## src/rtl/verdict_serializer.sv

```systemverilog
// Captures per-cycle monitor verdicts into a record FIFO and streams each record as a
// header word followed by its active values. VERDICT_TIMESTAMP_EN enables the cycle timestamp.
module verdict_serializer #(
    parameter int FIFO_DEPTH = 8
) (
    input  logic        clk,
    input  logic        rst,
    input  logic        en,
    input  logic [63:0] output_0,
    input  logic [63:0] output_1,
    input  logic [63:0] output_2,
    input  logic [63:0] output_3,
    input  logic        output_0_aktv,
    input  logic        output_1_aktv,
    input  logic        output_2_aktv,
    input  logic        output_3_aktv,
    output logic [63:0] out_data,
    output logic        out_valid,
    input  logic        out_ready,
    output logic        out_last,
    output logic        overflow,
    output logic [15:0] drop_count
);
    localparam int PW = (FIFO_DEPTH > 1) ? $clog2(FIFO_DEPTH) : 1;
    localparam int CW = PW + 1;
    localparam logic [CW-1:0] DEPTH_C = CW'(FIFO_DEPTH);

    typedef enum logic [1:0] {IDLE, HEADER, VALUE} state_t;

    state_t          state_q, state_d;
    logic [PW-1:0]   wr_ptr_q, wr_ptr_d, rd_ptr_q, rd_ptr_d, rd_ptr_inc;
    logic [CW-1:0]   count_q, count_d;
    logic [63:0]     out_data_q, out_data_d;
    logic            out_valid_q, out_valid_d, out_last_q, out_last_d;
    logic [3:0]      rem_q, rem_d;
    logic            overflow_q, overflow_d;
    logic [15:0]     drop_count_q, drop_count_d;

    logic [3:0]      cap_mask;
    logic [255:0]    cap_vals;
    logic            push_req, push, pop, drop, full, hs;
    logic [3:0]      head_mask, nxt_mask, rem_after;
    logic [255:0]    head_vals;
    logic [31:0]     head_ts, nxt_ts;
    logic [1:0]      first_idx;
    logic [63:0]     sel_word;

    logic [3:0]      mask_mem [FIFO_DEPTH];
    logic [255:0]    val_mem  [FIFO_DEPTH];

    assign cap_mask = {output_3_aktv, output_2_aktv, output_1_aktv, output_0_aktv};
    assign cap_vals = {output_3, output_2, output_1, output_0};

    assign full     = (count_q == DEPTH_C);
    assign hs       = out_valid_q && out_ready;
    assign pop      = hs && out_last_q;
    assign push_req = en && (cap_mask != 4'b0000);
    assign push     = push_req && (!full || pop);
    assign drop     = push_req && full && !pop;

    always_ff @(posedge clk) begin
        if (push) begin
            mask_mem[wr_ptr_q] <= cap_mask;
            val_mem[wr_ptr_q]  <= cap_vals;
        end
    end

    assign rd_ptr_inc = rd_ptr_q + PW'(1);
    assign head_mask  = mask_mem[rd_ptr_q];
    assign head_vals  = val_mem[rd_ptr_q];
    // With one record left and a capture on the pop edge, the next head is still being written.
    assign nxt_mask   = (count_q == CW'(1)) ? cap_mask : mask_mem[rd_ptr_inc];

`ifdef VERDICT_TIMESTAMP_EN
    logic [31:0] ts_q, ts_d;
    logic [31:0] ts_mem [FIFO_DEPTH];

    always_comb begin
        ts_d = en ? ts_q + 32'd1 : ts_q;
    end

    always_ff @(posedge clk or negedge rst) begin
        if (!rst) ts_q <= '0;
        else      ts_q <= ts_d;
    end

    always_ff @(posedge clk) begin
        if (push) ts_mem[wr_ptr_q] <= ts_q;
    end

    assign head_ts = ts_mem[rd_ptr_q];
    assign nxt_ts  = (count_q == CW'(1)) ? ts_q : ts_mem[rd_ptr_inc];
`else
    assign head_ts = '0;
    assign nxt_ts  = '0;
`endif

    always_comb begin
        wr_ptr_d     = push ? wr_ptr_q + PW'(1) : wr_ptr_q;
        rd_ptr_d     = pop ? rd_ptr_inc : rd_ptr_q;
        count_d      = count_q + CW'(push) - CW'(pop);
        overflow_d   = overflow_q | drop;
        drop_count_d = (drop && drop_count_q != 16'hFFFF) ? drop_count_q + 16'd1 : drop_count_q;
    end

    // Lowest remaining mask bit selects the next value word.
    always_comb begin
        first_idx = 2'd0;
        for (int i = 3; i >= 0; i--) begin
            if (rem_q[i]) first_idx = 2'(i);
        end
        rem_after = rem_q & ~(4'b0001 << first_idx);
        case (first_idx)
            2'd0:    sel_word = head_vals[63:0];
            2'd1:    sel_word = head_vals[127:64];
            2'd2:    sel_word = head_vals[191:128];
            default: sel_word = head_vals[255:192];
        endcase
    end

    always_comb begin
        state_d     = state_q;
        out_valid_d = out_valid_q;
        out_data_d  = out_data_q;
        out_last_d  = out_last_q;
        rem_d       = rem_q;
        case (state_q)
            IDLE: begin
                if (count_q != '0) begin
                    state_d     = HEADER;
                    out_valid_d = 1'b1;
                    out_data_d  = {head_mask, 28'h0, head_ts};
                    out_last_d  = 1'b0;
                    rem_d       = head_mask;
                end
            end
            HEADER: begin
                if (hs) begin
                    state_d    = VALUE;
                    out_data_d = sel_word;
                    rem_d      = rem_after;
                    out_last_d = (rem_after == 4'b0000);
                end
            end
            VALUE: begin
                if (hs && out_last_q) begin
                    if (count_d != '0) begin
                        state_d    = HEADER;
                        out_data_d = {nxt_mask, 28'h0, nxt_ts};
                        out_last_d = 1'b0;
                        rem_d      = nxt_mask;
                    end else begin
                        state_d     = IDLE;
                        out_valid_d = 1'b0;
                        out_data_d  = '0;
                        out_last_d  = 1'b0;
                        rem_d       = 4'b0000;
                    end
                end else if (hs) begin
                    out_data_d = sel_word;
                    rem_d      = rem_after;
                    out_last_d = (rem_after == 4'b0000);
                end
            end
            default: begin
                state_d     = IDLE;
                out_valid_d = 1'b0;
                out_data_d  = '0;
                out_last_d  = 1'b0;
                rem_d       = 4'b0000;
            end
        endcase
    end

    always_ff @(posedge clk or negedge rst) begin
        if (!rst) begin
            state_q      <= IDLE;
            wr_ptr_q     <= '0;
            rd_ptr_q     <= '0;
            count_q      <= '0;
            out_data_q   <= '0;
            out_valid_q  <= 1'b0;
            out_last_q   <= 1'b0;
            rem_q        <= 4'b0000;
            overflow_q   <= 1'b0;
            drop_count_q <= '0;
        end else begin
            state_q      <= state_d;
            wr_ptr_q     <= wr_ptr_d;
            rd_ptr_q     <= rd_ptr_d;
            count_q      <= count_d;
            out_data_q   <= out_data_d;
            out_valid_q  <= out_valid_d;
            out_last_q   <= out_last_d;
            rem_q        <= rem_d;
            overflow_q   <= overflow_d;
            drop_count_q <= drop_count_d;
        end
    end

    assign out_data   = out_data_q;
    assign out_valid  = out_valid_q;
    assign out_last   = out_last_q;
    assign overflow   = overflow_q;
    assign drop_count = drop_count_q;
endmodule

```

## config.mk

```make
export PLATFORM = asap7
export DESIGN_NAME = verdict_serializer
export DESIGN_NICKNAME = d
export VERILOG_FILES = /design/src/rtl/verdict_serializer.sv
export SDC_FILE = /design/constraint.sdc
export NUM_CORES = 2
export LEC_CHECK = 0
export ABC_AREA = 1
export BUFFER_PORTS_ARGS = -buffer_cell BUFx4_ASAP7_75t_R
export CAP_MARGIN = 10
export CORE_MARGIN = 1
export CORE_UTILIZATION = 67
export CORNER = BC
export DETAILED_ROUTE_END_ITERATION = 7
export GPL_TIMING_DRIVEN = 1
export PLACE_DENSITY = 0.87
export SLEW_MARGIN = 30
export SYNTH_ARGS = -nofsm -noshare
export SYNTH_HDL_FRONTEND = slang
export SYNTH_SLANG_ARGS = --single-unit
```

## constraint.sdc

```tcl
# times in ps, capacitances in fF
create_clock -name clk -period 715 [get_ports clk]
set_clock_uncertainty 15 [all_clocks]
set_input_delay 71.5 -clock clk [delete_from_list [all_inputs] [get_ports clk]]
set_output_delay 71.5 -clock clk [all_outputs]
set_load 10 [all_outputs]
```

==> impl_metrics.toml <==
[run_status]
status = "completed"

[power]
power.internal_mw = 17.2
p_clk_frac = 0.159
p_seq_frac = 0.373
combPwrFrac = 0.468
sw_frac_of_total = 0.346
ir_drop_uv = 7320
power_switching_mw = 9.09
leakage_nw = 937
power_density_mw_per_mm2 = 16700

[place]
port_buffers = 346
dp_hpwl_um = 20900
gp_congestion = 0.580
dp_cells = 11500
placed_area_mm2 = 0.00147

[synth]
ys.flop_type = "DFFHQNx1"
synth_area_leaders = "DFFHQNx1 41%, OA21x2 13%, AO21x1 12%, NAND2x1 11%, NOR2x1 4.9%"
synth_cell_types = 36
syn_area_mm2 = 0.00146
synth_largest_area_cell = "DFFHQNx1"
yosys-top-cells-count = "2080 x DFFHQNx1, 1995 x AO21x1, 1883 x OA21x2"
async_flop_share = 0.0454
synth_warnings = 1
synth-seq-cells = 2179
yosysMostFrequentCell = "DFFHQNx1"
syn_area_per_cell_um2 = 0.129
yosysTopAreaCellShare = 0.415
netlist_instances = 11400
ys_seq_area_frac = 0.440

[layout]
nets = 12100
final_cells = 12300
fill_cells = 9980
final_area_mm2 = 0.00158
drive_gt1_frac = 0.295
num_antenna_cells = 0
fin_util = 0.728
regArea_um2 = 644
syn_to_final_growth_pct = 7.76
multi_input_area_um2 = 709

[worst_hold_path]
hp-start = "output_1[34]"
hold_depth = 5
hold_class = "in2reg"
min_to = "val_mem[0][98]"

[cts]
cts.clk_slew.worst_paths_ps = 22
cts_tree = "done"
cts-root-buf = "BUFx16f"
clk_latency_ps = 91
cts_made_buffers = 107
cts_resized = 0
cts_sinks = 2179
clockBufferDepth = 3
h-tree-depth = 3

[detailed_routing]
ant_nets = 0
num_vias = 104000
dr.pass1.iters = 7
via_per_inst = 8.44
wl_per_cell_um = 2.81
drc = 0
drtIter0Drc = 2421
routed_wl_um = 34600

[worst_setup_path]
reg2reg_to = "val_mem[6][193]"
worst-path-max-fanout = 51
worst_r2r_path_depth = 11
critPathLaunch = "out_valid"
cp-start-kind = "register"
crit_required_ps = 773
critPathKind = "reg2reg"
r2r_slack_ps = 243
worstPathArrival_ps = 530
crit_path_end_kind = "register"
r2r_start = "out_valid"

[floorplanning]
boundaryPins = 347
die-area_mm2 = 0.00237
initial_core_util = 0.675
die_x_um = 48.7
fp-row-count = 172
design.core.area_mm2 = 0.00217
die_h_um = 48.7

[timing]
tns_ps = 0
hold_violations = 0
rsz0062_at_grt = "false"
worst_slew_pin_slew_ps = 239
whs_ps = 13.3
period_minus_slack_ps = 472
drv_slew = 0
slew_headroom = 0.254
max_freq_ghz = 2.12
fin_crit_sh = 0.661
setup_viol = 0

[grt]
grt_pass1_vias = 93200
grtUsageTotal = 0.169
overflow = 0
grt_start_max_net_pins = 136
grt_pass1_wl_um = 52000

[job]
cap_violations = 0
## through the flow
step | setup slack, ps | power, mW
after global placement | 267 | 21.7
after floorplan | 381 | 20.4
after detailed placement | 261 | 21.8
after CTS | 290 | 26.0
final | 243 | 26.3
after global routing | 243 | 26.9
## worst max-delay path by stage
stage | end | slack, ps | cells after the start
CTS | out_data[36] | 290 | 8
floorplan | out_data[60] | 381 | 15
detailed placement | val_mem[6][54] | 261 | 12
global placement | val_mem[6][45] | 267 | 12
finish | val_mem[6][193] | 243 | 11
global route | val_mem[6][140] | 243 | 11
## power groups by stage
| stage | logic [mW] | registers, mW | clock network (mW) |
|---|---|---|---|
| finish | 12.3 | 9.80 | 4.17 |
| global route | 12.7 | 9.89 | 4.28 |
| CTS | 12.1 | 9.79 | 4.15 |
| detailed placement | 11.9 | 9.95 | 0 |
| global placement | 11.8 | 9.91 | 0 |
| floorplan | 10.6 | 9.79 | 0 |
## state kept, by name (all words and copies together), names as in the netlist, 2 cells and up
| signal | flops |
|---|---|
| val_mem | 2048 |
| out_data | 64 |
| mask_mem | 32 |
| drop_count | 16 |
| count_q | 4 |
| rem_q | 4 |
| rd_ptr_q | 3 |
| wr_ptr_q | 3 |
| state_q | 2 |
## routing by layer
layer,vias to the layer above,global-route usage,wire (um)
M1,38400,-,-
M7,-,0,0
M3,8626,0.333,16100
M5,0,0.0251,754
M4,627,0.0545,5990
M6,0,0,0
M2,56400,0.417,11800
## logic make-up (layout without fill, tap and decap cells)
logic type               after synthesis  after routing  share of synthesized area
XOR/XNOR                              23             23                    0.00252
adder cells (fa/ha/maj)                1              1                   0.000140
buffers and inverters               1797           2223                     0.0749
flip-flops                          2179           2179                      0.440
AND/OR/NAND/NOR                     2792           2792                      0.169
other                                  1             99                  0.0000299
AO/OA/AOI/OAI                       4591           4591                      0.314
## layout by cell type (no fill, tap or decap), drive strengths merged, types with 45 or more instances in the layout
cell and instances:
DFFHQN 2080, AO21 1995, OA21 1883, NAND2 1809, BUF 1291, INV 927
NOR2 827, OA211 189, AOI21 167, AOI22 107, DFFASRHQN 99, TIEHI 99
OAI21 97, AO221 97, AND3 85, AND2 50, AOI211 45
## critical path, cell delays in order, from the launching register on
cell and delay (ps):
DFFASRHQNx1 52, NOR2x2 19, NAND2x2 25, INVx2 13, NOR2x1 15, INVx2 12
AND3x1 43, NAND2x2 61, BUFx6f 45, BUFx16f 35, NAND2x1 26, OA21x2 19
## what timing repair did
item,4_1_cts,5_1_grt
hold buffers,584,0
hold endpoints to repair,1985,0
setup buffers,0,0
## cell type report
class / instances / share of cell area
clock buffers: 164 / 0.0371
clock inverters: 37 / 0.00291
inverters: 895 / 0.0250
multi-input cells: 7407 / 0.450
flip-flops and latches: 2179 / 0.409
well taps: 431 / 0.00797
tie cells: 99 / 0.00275
repair buffers: 1127 / 0.0657
Power figures use the tool's default switching activity.
